File: src/rtl/serial_adder.sv
// Bit-serial ripple adder: one full-adder cell and one carry flop.
// Adds a + b + cin LSB first, one bit per clock, using a start/done handshake.
module serial_adder #(
   parameter int WIDTH = 8
) (
   input  logic             clk,
   input  logic             rst_n,
   input  logic             start,
   input  logic [WIDTH-1:0] a,
   input  logic [WIDTH-1:0] b,
   input  logic             cin,
   output logic             busy,
   output logic             done,
   output logic [WIDTH-1:0] sum,
   output logic             cout
);

   localparam int CNT_W = $clog2(WIDTH) + 1;

   typedef enum logic [1:0] {
      IDLE = 2'd0,
      RUN  = 2'd1,
      DONE = 2'd2
   } state_t;

   state_t state, state_next;

   logic [WIDTH-1:0] ra, rb, ps;
   logic             carry;
   logic [CNT_W-1:0] cnt;

   logic s, carry_next, accept, last;

   // The single full-adder cell.
   assign s          = ra[0] ^ rb[0] ^ carry;
   assign carry_next = (ra[0] & rb[0]) | (ra[0] & carry) | (rb[0] & carry);

   assign accept = start && (state == IDLE || state == DONE);
   assign last   = (cnt == CNT_W'(WIDTH - 1));

   assign busy = (state == RUN);
   assign done = (state == DONE);

   // NOTE: sequential state uses non-blocking (<=) so every flop samples
   // the pre-edge values; blocking here would create ordering races.
   always_ff @(posedge clk or negedge rst_n) begin
      if (!rst_n) state <= IDLE;
      else        state <= state_next;
   end

   // NOTE: state_next gets a default first so no path leaves it unassigned,
   // which would otherwise infer a latch.
   always_comb begin
      state_next = state;
      unique case (state)
         IDLE:    if (start) state_next = RUN;
         RUN:     if (last)  state_next = DONE;
         DONE:    state_next = start ? RUN : IDLE;
         default: state_next = IDLE;
      endcase
   end

   // NOTE: every datapath register is reset, not just the FSM, so an abort
   // returns sum/cout to zero and leaves no stale partial state behind.
   always_ff @(posedge clk or negedge rst_n) begin
      if (!rst_n) begin
         ra    <= '0;
         rb    <= '0;
         ps    <= '0;
         carry <= 1'b0;
         cnt   <= '0;
         sum   <= '0;
         cout  <= 1'b0;
      end else if (accept) begin
         ra    <= a;
         rb    <= b;
         carry <= cin;
         ps    <= '0;
         cnt   <= '0;
      end else if (state == RUN) begin
         carry <= carry_next;
         ps    <= {s, ps[WIDTH-1:1]};
         ra    <= ra >> 1;
         rb    <= rb >> 1;
         cnt   <= cnt + CNT_W'(1);
         // Outputs update only here, so partial sums are never visible.
         if (last) begin
            sum  <= {s, ps[WIDTH-1:1]};
            cout <= carry_next;
         end
      end
   end

endmodule

File: config.mk
export PLATFORM = ihp-sg13g2
export DESIGN_NAME = serial_adder
export DESIGN_NICKNAME = d
export VERILOG_FILES = /design/src/rtl/serial_adder.sv
export SDC_FILE = /design/constraint.sdc
export NUM_CORES = 1
export LEC_CHECK = 0
export ABC_CLOCK_PERIOD_IN_PS = 2450
export BUFFER_PORTS_ARGS = -buffer_cell sg13g2_buf_4
export CAP_MARGIN = 20
export CORE_MARGIN = 20
export CORE_UTILIZATION = 45
export CTS_CLUSTER_SIZE = 8
export DETAILED_ROUTE_END_ITERATION = 16
export PLACE_DENSITY = 0.68
export SYNTH_ARGS = -nofsm -noshare
export SYNTH_HDL_FRONTEND = slang
export SYNTH_SLANG_ARGS = --single-unit
File: constraint.sdc
create_clock -name clk -period 2.45 [get_ports clk]
set_input_delay 0.245 -clock clk [delete_from_list [all_inputs] [get_ports clk]]
set_output_delay 0.245 -clock clk [all_outputs]
set_load 0.01 [all_outputs]
After elaboration in Yosys (flattened, before gate mapping) --
Index checks and enable logic that the tools add are counted.
Cells by class: add/sub/neg operators 1, equal/unequal tests 5, muxes and demuxes 14, bitwise logic cells 8, reductions and logical operators 6
Operator list (count):
- 2-to-1 mux 8 bit | 6
- 2-to-1 mux 4 bit | 2
- case mux 2 bit (3 select lines) | 1
- adder 4 x 1 -> 4 bit, second input constant | 1
- equality test 4 x 3 -> 1 bit, second input constant | 1
- 2-to-1 mux 2 bit | 2
- AND 1 bit | 3
- 2-to-1 mux 1 bit | 3
- AND reduction 3 bit | 1
- equality test 2 x 1 -> 1 bit, second input constant | 1
- equality test 2 bit, second input constant | 1
- logical NOT 2 bit | 1
- != test 2 x 1 -> 1 bit, second input constant | 1
- != test 2 bit, second input constant | 1
- OR 1 bit | 2
- AND reduction 2 bit | 1
- nonzero test 2 bit | 1
- XOR 1 bit | 2
- logical AND 1 bit | 1
- logical OR 1 bit | 1
- inverter 1 bit | 1
Word-level totals: register bits 40, input bits 20, output and inout bits 11, logic and storage cells 42

Depth between registers and ports, before layout --
Gate-level depths: netlist of run 1.
depth in word-level cells 5, mapped depth 6, gate-level depth less buffers 5

Least setup slack after synthesis of run 1 --
OpenSTA, ideal clock, no wires.
kind reg2reg, start register cnt[0], end register sum[7], library setup time 0.122 ns, arrival time 0.749 ns, data required time 2.328 ns, slack 1.580 ns, stages on the path, launching flop included 6, buffers on the path 1, clock period less this slack 0.870 ns, cells stage by stage dfrbpq_1 > nand3_1 > or2_1 > nor2_2 > buf_8 > mux2_1
Between the ends: word-level cells in the longest chain between the ends 2
RTL lines:
- from (decl) | RTL line 30 | logic [CNT_W-1:0] cnt;
- from (signal assigned) | RTL line 85 | cnt <= cnt + CNT_W'(1);
- equality test 4 x 3 -> 1 bit | RTL line 39 | assign last = (cnt == CNT_W'(WIDTH - 1));
- AND reduction 3 bit (no line)
- to (signal assigned) | RTL line 88 | sum <= {s, ps[WIDTH-1:1]};
- to (decl) | RTL line 14 | output logic [WIDTH-1:0] sum,
No other way between the ends. A chain may end at the register's enable or synchronous reset.

Final worst setup path of run 1 --
start register state[0], end output busy
Between the ends: word-level cells in the longest chain between the ends 1
RTL lines:
- from (decl) | RTL line 26 | state_t state, state_next;
- from (signal assigned) | RTL line 48 | else state <= state_next;
- equality test 2 x 1 -> 1 bit | RTL line 41 | assign busy = (state == RUN);
- to (decl) | RTL line 12 | output logic busy,
No other way between the ends.

==> key figures, run 1 <==
Clocking
  – Clock transition at path regs: roughly 40 ps
  – Clock Sinks: 39
  – Maximum root-to-sink buffer count: 2
  – TritonCTS clock tree: done
  – CTS-repair resized insts: 0
  – CTS buffer count: 9
  – CTS H-tree depth: 3
  – Cts hold-fix bufs: 0
  – Latest clock arrival within the worst-skew pair: between 200 and 250 ps
  – # Post-CTS Setup Buffers: 0
  – Clock root cell: buf_4

Logic synthesis
  – Syn Nets: 178
  – Top cell type's share of synthesized area: 62.1%
  – Mapped cell area: 0.00308 mm2
  – Yosys cell types: 24
  – Area leader, netlist: dfrbpq_1
  – Yosys Warn Count: 1
  – Top post-synthesis cells by area: dfrbpq_1, mux2_1, nand2_1
  – Synth Register Bits: 39
  – Cell count after synthesis: 158
  – Seq/Total Area, Yosys: just over 60%
  – Mean post-synth cell area: between 15 and 20 um2

Timing
  – Worst Tran Pin Value: 223 ps
  – Fmax: 705 MHz
  – Fin crit share: 57.9%
  – Relative slew slack: between 90% and 100%
  – Final WS setup: about 1000 ps
  – Final min period: approximately 1400 ps
  – Final TNS setup: 0 ps
  – RSZ-0062 raised after global routing: false
  – Slew Viols, Final: 0
  – Final setup fails: 0
  – Max-fanout violation count: 0
  – WHS: ~180 ps
  – Final hold viol count: 0
  – Clock Skews: 5.51 ps

Floorplan
  – Tapcells: 0
  – CORE AREA: between 0.006 and 0.007 mm2
  – Initial Util: 47.0%
  – FP Rows: 21
  – # IOs: 31
  – Die ar.: ~0.015 mm2
  – Die X: 123 um
  – Chip Height: 123 um

Min path
  – WHS Endpoint: ra[2]$_DFFE_PN0P_
  – Hold depth: 3
  – Min-delay src: a[2]
  – Hold Crit Class: in -> reg

GRT
  – Antenna violations before repair: 0
  – Vias in the first global route: 1287
  – Global Route Usage Sum: 4.87%
  – Largest net degree at the start of global routing: 9
  – First-pass GRT wire length: 8020 um
  – Grt total ovfl: 0

Status
  – Status: finished, final reports clean

Setup path
  – Max incr delay on CP: 220 ps
  – Crit path launch type: register
  – CP startpoint: state[0]$_DFFE_PN0P_
  – Worst flop-to-flop path startpoint: state[0]$_DFFE_PN0P_
  – Crit-path max FO: 8
  – Reg2reg path depth: 7
  – Most used cell, CP: buf_1
  – Type of the worst setup path: reg -> out
  – Flop2flop setup slack: 1260 ps
  – Crit path DAT: 1170 ps
  – Worst flop-to-flop path endpoint: ps[2]$_DFFE_PN0P_
  – Required @ worst endpoint: 2200 ps
  – Crit end category: output pin
  – Critical-path cell with the highest stage delay: dfrbpq_1
  – CP cell instances: nand2b_2 -> inv_2 -> buf_1 -> buf_1 -> buf_4

Route
  – Residual DRC: 0
  – Wire per inst: approximately 24 um
  – Metal4 WL post-DR: 28 um
  – Initial DRC Count: 48
  – Post-route ant nets: 0
  – Total routed wirelength: 5020 um
  – Vias: 1215
  – Vias per inst: between 5 and 6
  – Metal2 Wirelength: 2840 um
  – Metal3 wire len: 2140 um
  – TritonRoute pass-1 iters: 4

Final layout
  – Final core occ: 55.9%
  – Nets: around 230
  – Number of antenna diodes: 0
  – Final instance area: 0.00366 mm2
  – Synthesis-to-finish area growth: 18.9%
  – Final cell count without fillers: between 200 and 250
  – Share of layout cells above drive strength 1: 20.9%
  – Fillers: 349

Placement
  – Placed insts: 196
  – Dpl ws: 1190 ps
  – HPWL after detailed placement: 3890 um
  – Placed Area: 0.00353 mm2
  – IO buf count: 30
  – Global placer's final weighted congestion: 0.501

Power and ir drop
  – Pleak: 205 nW
  – Power Total: 2.16 mW
  – Maximum vdd drop: 4160 uV
  – Power Dens Cells: 590 mW/mm2

Job
  – Max-cap violations: 0
[report_power, final]
group	switching (mW)	internal [mW]
sequential	0.105	1.24
clock	0.136	0.136
combinational	0.271	0.276
total	0.512	1.65
[Yosys cell counts]
| master | n |
|---|---|
| a21o_1 | 1 |
| inv_1 | 11 |
| mux2_1 | 9 |
| a22oi_1 | 13 |
| buf_2 | 4 |
| inv_2 | 1 |
| o21ai_1 | 12 |
| a21oi_1 | 12 |
| buf_8 | 2 |
| xnor2_1 | 2 |
| buf_4 | 1 |
| nand2b_1 | 2 |
| nand2_1 | 22 |
| xor2_1 | 2 |
| dfrbpq_1 | 39 |
| nand3_1 | 3 |
| nor2_2 | 2 |
| a221oi_1 | 1 |
| buf_1 | 1 |
| nor2b_1 | 2 |
| or2_1 | 1 |
| nor2_1 | 4 |
| nand2b_2 | 1 |
| and2_1 | 10 |
[layer usage]
layer	vias to the layer above	share of wire, %	GRT usage [%]
Metal5	-	0.12	0
Metal4	2	0.56	0
Metal3	12	43	7.23
Metal2	542	57	13.0
Metal1	659	-	-
[cells by family after synthesis]
family / share of synthesized area [%]
compound gates: 12.5
xor+xnor: 1.89
buf+inv: 5.60
flops: 62.1
mux: 5.30
simple gates: 12.6
[state kept, by name, indices dropped and copies added (netlist names)]
name,count
ps,7
carry,1
ra,8
cout,1
sum,8
rb,8
cnt,4
state,2
[critical path, delay by kind of cell, from the launching register on]
family	cells	cell delay [ps]
buf+inv	4	610
simple gates	1	120
flops	1	220
[worst max path at each step]
stage / end / cells after the start
after floorplan: sum[7]$_DFFE_PN0P_ / 5
after global placement: ra[5]$_DFFE_PN0P_ / 7
after detailed placement: ra[6]$_DFFE_PN0P_ / 7
after CTS: busy / 5
after global routing: busy / 5
final: busy / 5
[final cells by class]
class / instances / area (um2) / share of cell area [%]
timing repair buffer: 46 / 552 / 15.1
multi-input combinational: 99 / 996 / 27.2
inverter: 12 / 67.1 / 1.83
clock inverter: 1 / 5.44 / 0.149
clock buffer: 9 / 131 / 3.57
sequential: 39 / 1910 / 52.2
[placed cells by master, fill, tap and decap left out, drive strengths merged]
master / n
xor2: 2
and2: 10
nor2b: 2
a221oi: 1
mux2: 9
a21oi: 12
xnor2: 2
a21o: 1
or2: 1
buf: 55
a22oi: 13
o21ai: 12
nor2: 6
nand2b: 3
nand2: 22
dfrbpq: 39
inv: 13
nand3: 3
(Power assumes the default switching activity.)
==> inputs of run 2 (changes only) <==
--- a/config.mk
+++ b/config.mk
@@ -5,14 +5,14 @@
 export SDC_FILE = /design/constraint.sdc
 export NUM_CORES = 1
 export LEC_CHECK = 0
-export ABC_CLOCK_PERIOD_IN_PS = 2450
+export ABC_CLOCK_PERIOD_IN_PS = 1200
 export BUFFER_PORTS_ARGS = -buffer_cell sg13g2_buf_4
 export CAP_MARGIN = 20
 export CORE_MARGIN = 20
 export CORE_UTILIZATION = 45
 export CTS_CLUSTER_SIZE = 8
 export DETAILED_ROUTE_END_ITERATION = 16
-export PLACE_DENSITY = 0.68
+export PLACE_DENSITY = 0.71
 export SYNTH_ARGS = -nofsm -noshare
 export SYNTH_HDL_FRONTEND = slang
 export SYNTH_SLANG_ARGS = --single-unit
==> constraint.sdc (replaced) <==
create_clock -name clk -period 1.2 [get_ports clk]
set_input_delay 0.12 -clock clk [delete_from_list [all_inputs] [get_ports clk]]
set_output_delay 0.12 -clock clk [all_outputs]
set_load 0.01 [all_outputs]
==> key figures, run 2 (same netlist as run 1, synthesis figures left out) <==
Status
  – Status: finished, final reports clean

Route
  – Wire per inst: 24.6 um
  – TritonRoute pass-1 iters: 4
  – Vias: 1264
  – Post-route ant nets: 0
  – Vias per inst: 6.02
  – Initial DRC Count: 71
  – Residual DRC: 0
  – Total routed wirelength: approximately 5200 um

Floorplan
  – Tapcells: 0
  – Die ar.: 0.0151 mm2
  – Die X: 123 um
  – Initial Util: 47.0%
  – FP Rows: 21
  – Chip Height: between 100 and 150 um
  – CORE AREA: around 0.0066 mm2
  – # IOs: 31

Clocking
  – Latest clock arrival within the worst-skew pair: 220 ps
  – CTS H-tree depth: 3
  – CTS buffer count: 9
  – Maximum root-to-sink buffer count: 2
  – Clock Sinks: 39
  – Clock transition at path regs: 40 ps
  – TritonCTS clock tree: done
  – Clock root cell: buf_4

Final layout
  – Nets: 231
  – Most frequent cells in the layout: buf_4, dfrbpq_1, nand2_1, buf_1, a22oi_1
  – Final core occ: 56.6%
  – Regs by FF count: ra x8, rb x8, sum x8
  – Synthesis-to-finish area growth: 20.5%
  – Share of layout cells above drive strength 1: 21.9%
  – Number of antenna diodes: 0
  – Commonest non-fill, non-tap cell in the layout: buf_4

Setup path
  – Crit path launch type: register
  – Critical-path cell with the highest stage delay: dfrbpq_1
  – Required @ worst endpoint: between 1000 and 1500 ps
  – Crit path max-delay family: buffers and inverters
  – Flop2flop setup slack: 180 ps
  – Crit path DAT: 960 ps
  – Most used cell, CP: buf_4
  – Worst path bufs/invs: 4
  – Crit-path max FO: 7
  – CP cell instances: nand2b_2 -> inv_4 -> buf_4 -> buf_4 -> buf_4
  – Type of the worst setup path: reg -> out
  – Crit end category: output pin
  – Max incr delay on CP: approximately 220 ps

Placement
  – Global placer's final weighted congestion: between 0.5 and 0.6
  – IO buf count: 30
  – HPWL after detailed placement: 4030 um

GRT
  – First-pass GRT wire length: around 8300 um
  – Largest net degree at the start of global routing: 9
  – Antenna violations before repair: 0
  – Global Route Usage Sum: 5.10%
  – Vias in the first global route: 1335
  – Grt total ovfl: 0

Timing
  – Worst Tran Pin Value: 252 ps
  – Final hold viol count: 0
  – RSZ-0062 raised after global routing: false
  – Fin crit share: 90.3%
  – Fmax: 923 MHz
  – Final setup fails: 0
  – Final TNS setup: 0 ps
  – Relative slew slack: between 80% and 90%
  – Max-fanout violation count: 0
  – Slew Viols, Final: 0
  – Final min period: 1080 ps
  – Clock Skews: 3.35 ps

Job
  – Max-cap violations: 0

Power and ir drop
  – Power Dens Cells: 1210 mW/mm2
  – Maximum vdd drop: 8250 uV
  – Pleak: 200 nW

Min path
  – Hold Crit Class: in -> reg
-- run 2: cell count changes in the layout (fill, tap and decap cells not counted), sizes merged --
cell,previous run,this run
buf,55,59
-- run 2: area by class of cell --
cell class	instances	area, um2
Clock inverter	1	5.44
Fill cell	359	2840
Inverter	12	70.8
Timing Repair Buffer	50	597
Multi-Input combinational cell	99	996
Sequential cell	39	1910
Clock buffer	9	131
-- run 2: path summary, 6_finish.rpt --
check | cells after the start | from | end
max | 5 | state[0]$_DFFE_PN0P_ | busy
min | 3 | a[4] | ra[4]$_DFFE_PN0P_
max reg2reg | 5 | cnt[0]$_DFFE_PN0P_ | sum[2]$_DFFE_PN0P_
min reg2reg | 2 | rb[5]$_DFFE_PN0P_ | rb[5]$_DFFE_PN0P_
max in group asynchronous | 3 | rst_n | sum[1]$_DFFE_PN0P_
min in group asynchronous | 1 | rst_n | rb[2]$_DFFE_PN0P_
-- run 2: power breakdown --
part / total [mW] / switching (mW) / internal, mW
logic: 1.18 / 0.576 / 0.606
registers: 2.75 / 0.222 / 2.53
clock network: 0.548 / 0.271 / 0.277
total: 4.48 / 1.07 / 3.41
-- run 2: timing repair --
item,CTS,global route
endpoints found under the hold margin,0,0
hold buffers,0,0
gates resized for setup,1,3
endpoints found under the setup margin,1,1
setup buffers,0,2
-- run 2: routing by layer --
layer   share of wire [%]  wire length, um  GRT usage, %
Metal2                 53             2730          12.4
Metal3                 46             2360          8.41
Metal4                1.4               71        0.0618
Metal5                  0                0             0
-- run 2: through the flow --
| stage | power (mW) | cell area, um2 | worst slack [ps] | hold WS (ps) | cells |
|---|---|---|---|---|---|
| finish | 4.48 | 3710 | 117 | 54.0 | 210 |
| global route | 4.73 | 3710 | 34.7 | 34.1 | 210 |
| CTS | 4.48 | 3680 | 19.1 | 43.3 | 208 |
| detailed placement | 3.93 | 3540 | 180 | 282 | 198 |
| global placement | 3.87 | 3540 | 211 | 281 | 198 |
| floorplan | 3.49 | 3080 | 330 | 216 | 158 |
-- run 2: worst min-delay path: cells and delay by family --
kind                   cells  cell delay [ps]
AO/OA/AOI/OAI              1               40
buffers and inverters      1               60
AND/OR/NAND/NOR            1               30
==> inputs of run 3 (changes only) <==
--- a/config.mk
+++ b/config.mk
@@ -8,11 +8,11 @@
 export ABC_CLOCK_PERIOD_IN_PS = 1200
 export BUFFER_PORTS_ARGS = -buffer_cell sg13g2_buf_4
 export CAP_MARGIN = 20
-export CORE_MARGIN = 20
+export CORE_MARGIN = 17
 export CORE_UTILIZATION = 45
 export CTS_CLUSTER_SIZE = 8
 export DETAILED_ROUTE_END_ITERATION = 16
-export PLACE_DENSITY = 0.71
+export PLACE_DENSITY_LB_ADDON = 0.12
 export SYNTH_ARGS = -nofsm -noshare
 export SYNTH_HDL_FRONTEND = slang
 export SYNTH_SLANG_ARGS = --single-unit
==> key figures, run 3 (same netlist as run 1, synthesis figures left out) <==
Route
  – Wire per inst: ~23 um
  – Metal2 Wirelength: 2550 um
  – Vias: 1244
  – Total routed wirelength: around 5000 um
  – Vias per inst: 5.84
  – Metal3 wire len: between 2000 and 2500 um
  – Metal4 WL post-DR: 33 um
  – Residual DRC: 0
  – TritonRoute pass-1 iters: 4
  – Post-route ant nets: 0
  – Initial DRC Count: 61

Timing
  – Clock Skews: roughly 2.5 ps
  – Max-fanout violation count: 0
  – Relative slew slack: 90.3%
  – Worst Tran Pin Value: 244 ps
  – Slew Viols, Final: 0
  – Fin crit share: between 90% and 100%
  – Fmax: 911 MHz
  – RSZ-0062 raised after global routing: false
  – Final TNS setup: 0 ps
  – Final setup fails: 0
  – Final min period: 1100 ps
  – Final hold viol count: 0

Final layout
  – Synthesis-to-finish area growth: 20.8%
  – Final cell count without fillers: 213
  – Most frequent cells in the layout: dfrbpq_1, buf_4, nand2_1, buf_1, a22oi_1
  – Nets: 234
  – Share of layout cells above drive strength 1: between 20% and 30%
  – Final core occ: 57.1%
  – Fillers: 362
  – Regs by FF count: ra x8, rb x8, sum x8
  – Number of antenna diodes: 0

Setup path
  – Type of the worst setup path: reg -> out
  – Crit-path max FO: 8
  – CP cell instances: nand2b_2 -> inv_2 -> buf_2 -> buf_2 -> buf_4
  – Max incr delay on CP: 220 ps
  – Crit path max-delay family: buffers and inverters
  – Crit end category: output pin
  – Worst path bufs/invs: 4
  – CP startpoint: state[0]$_DFFE_PN0P_
  – Worst flop-to-flop path startpoint: cnt[0]$_DFFE_PN0P_
  – Critical-path cell with the highest stage delay: dfrbpq_1
  – Most used cell, CP: buf_2
  – Crit path DAT: between 900 and 1000 ps
  – Crit path launch type: register
  – Required @ worst endpoint: 1080 ps

Placement
  – Global placer's final weighted congestion: 0.489
  – IO buf count: 30
  – HPWL after detailed placement: slightly below 4000 um
  – Placed insts: 201

Status
  – Status: finished, final reports clean

Power and ir drop
  – Maximum vdd drop: 10300 uV
  – Pleak: ~200 nW
  – Power Dens Cells: 1200 mW/mm2

GRT
  – Grt total ovfl: 0
  – Gr busiest metal: Metal2
  – GR Metal4 Demand/Resource: 0%
  – Metal3 GRT Util: roughly 8.7%
  – First-pass GRT wire length: 8190 um
  – Largest net degree at the start of global routing: 9
  – Vias in the first global route: 1375
  – Antenna violations before repair: 0
  – GR Metal2 Demand/Resource: 13.5%
  – Global Route Usage Sum: under 10%

Clocking
  – CTS H-tree depth: 3
  – Maximum root-to-sink buffer count: 2
  – CTS buffer count: 9
  – Clock Sinks: 39
  – Clock root cell: buf_4
  – Clock transition at path regs: 40 ps
  – Latest clock arrival within the worst-skew pair: roughly 220 ps
  – TritonCTS clock tree: done
  – Cts hold-fix bufs: 0

Floorplan
  – CORE AREA: 0.00652 mm2
  – Die X: 117 um
  – Tapcells: 0
  – FP Rows: 21
  – Die ar.: 0.0136 mm2
  – # IOs: 31
  – Initial Util: 47.3%
  – Chip Height: 117 um

Job
  – Max-cap violations: 0

Min path
  – Min-delay src: a[2]
  – Hold Crit Class: in -> reg
## run 3: worst register-to-register path, delay by kind of cell (launching register included)
kind | cells | stage delay, ps
and+or+nand+nor | 3 | 360
DFF | 1 | 220
muxes | 1 | 190
buffers and inverters | 1 | 180
## run 3: routing by layer
metal,vias up,part of all wire (%)
Metal1,675,-
Metal2,556,52
Metal5,-,0
Metal4,0,0.67
Metal3,13,47
## run 3: where the power goes
part | total (mW) | switching (mW) | internal, mW
sequential | 2.74 | 0.214 | 2.53
combinational | 1.17 | 0.564 | 0.601
clock | 0.547 | 0.270 | 0.277
total | 4.45 | 1.05 | 3.41
## run 3: cell type report
type,count,area (um2),share of cell area (%)
clock buffers,9,131,3.51
clock inverters,1,5.44,0.146
inverters,12,67.1,1.80
multi-input cells,99,996,26.8
flip-flops and latches,39,1910,51.4
repair buffers,53,610,16.4
## run 3: final timing paths
kind                                      end  slack, ps  cells after the start
setup / recovery                         busy        100                      5
hold / removal              ra[2]$_DFFE_PN0P_         60                      3
setup reg to reg           sum[3]$_DFFE_PN0P_        140                      5
hold reg to reg             ra[1]$_DFFE_PN0P_        290                      2
max in group asynchronous  sum[2]$_DFFE_PN0P_        710                      3
min in group asynchronous   rb[3]$_DFFE_PN0P_        110                      1
## run 3: through the flow
stage	hold slack (ps)	setup WS [ps]	power (mW)	instance area, um2
final	57.3	103	4.45	3720
after global routing	41.7	4.62	4.73	3720
after CTS	45.2	73.0	4.48	3710
after detailed placement	279	141	3.93	3570
after global placement	279	170	3.88	3570
after floorplan	216	330	3.49	3080
## run 3: repair_timing
action	in CTS	in global routing
setup buffers	0	2
gates resized for setup	1	0
pin swaps	0	0
endpoints found under the setup margin	1	1
gates cloned	0	0
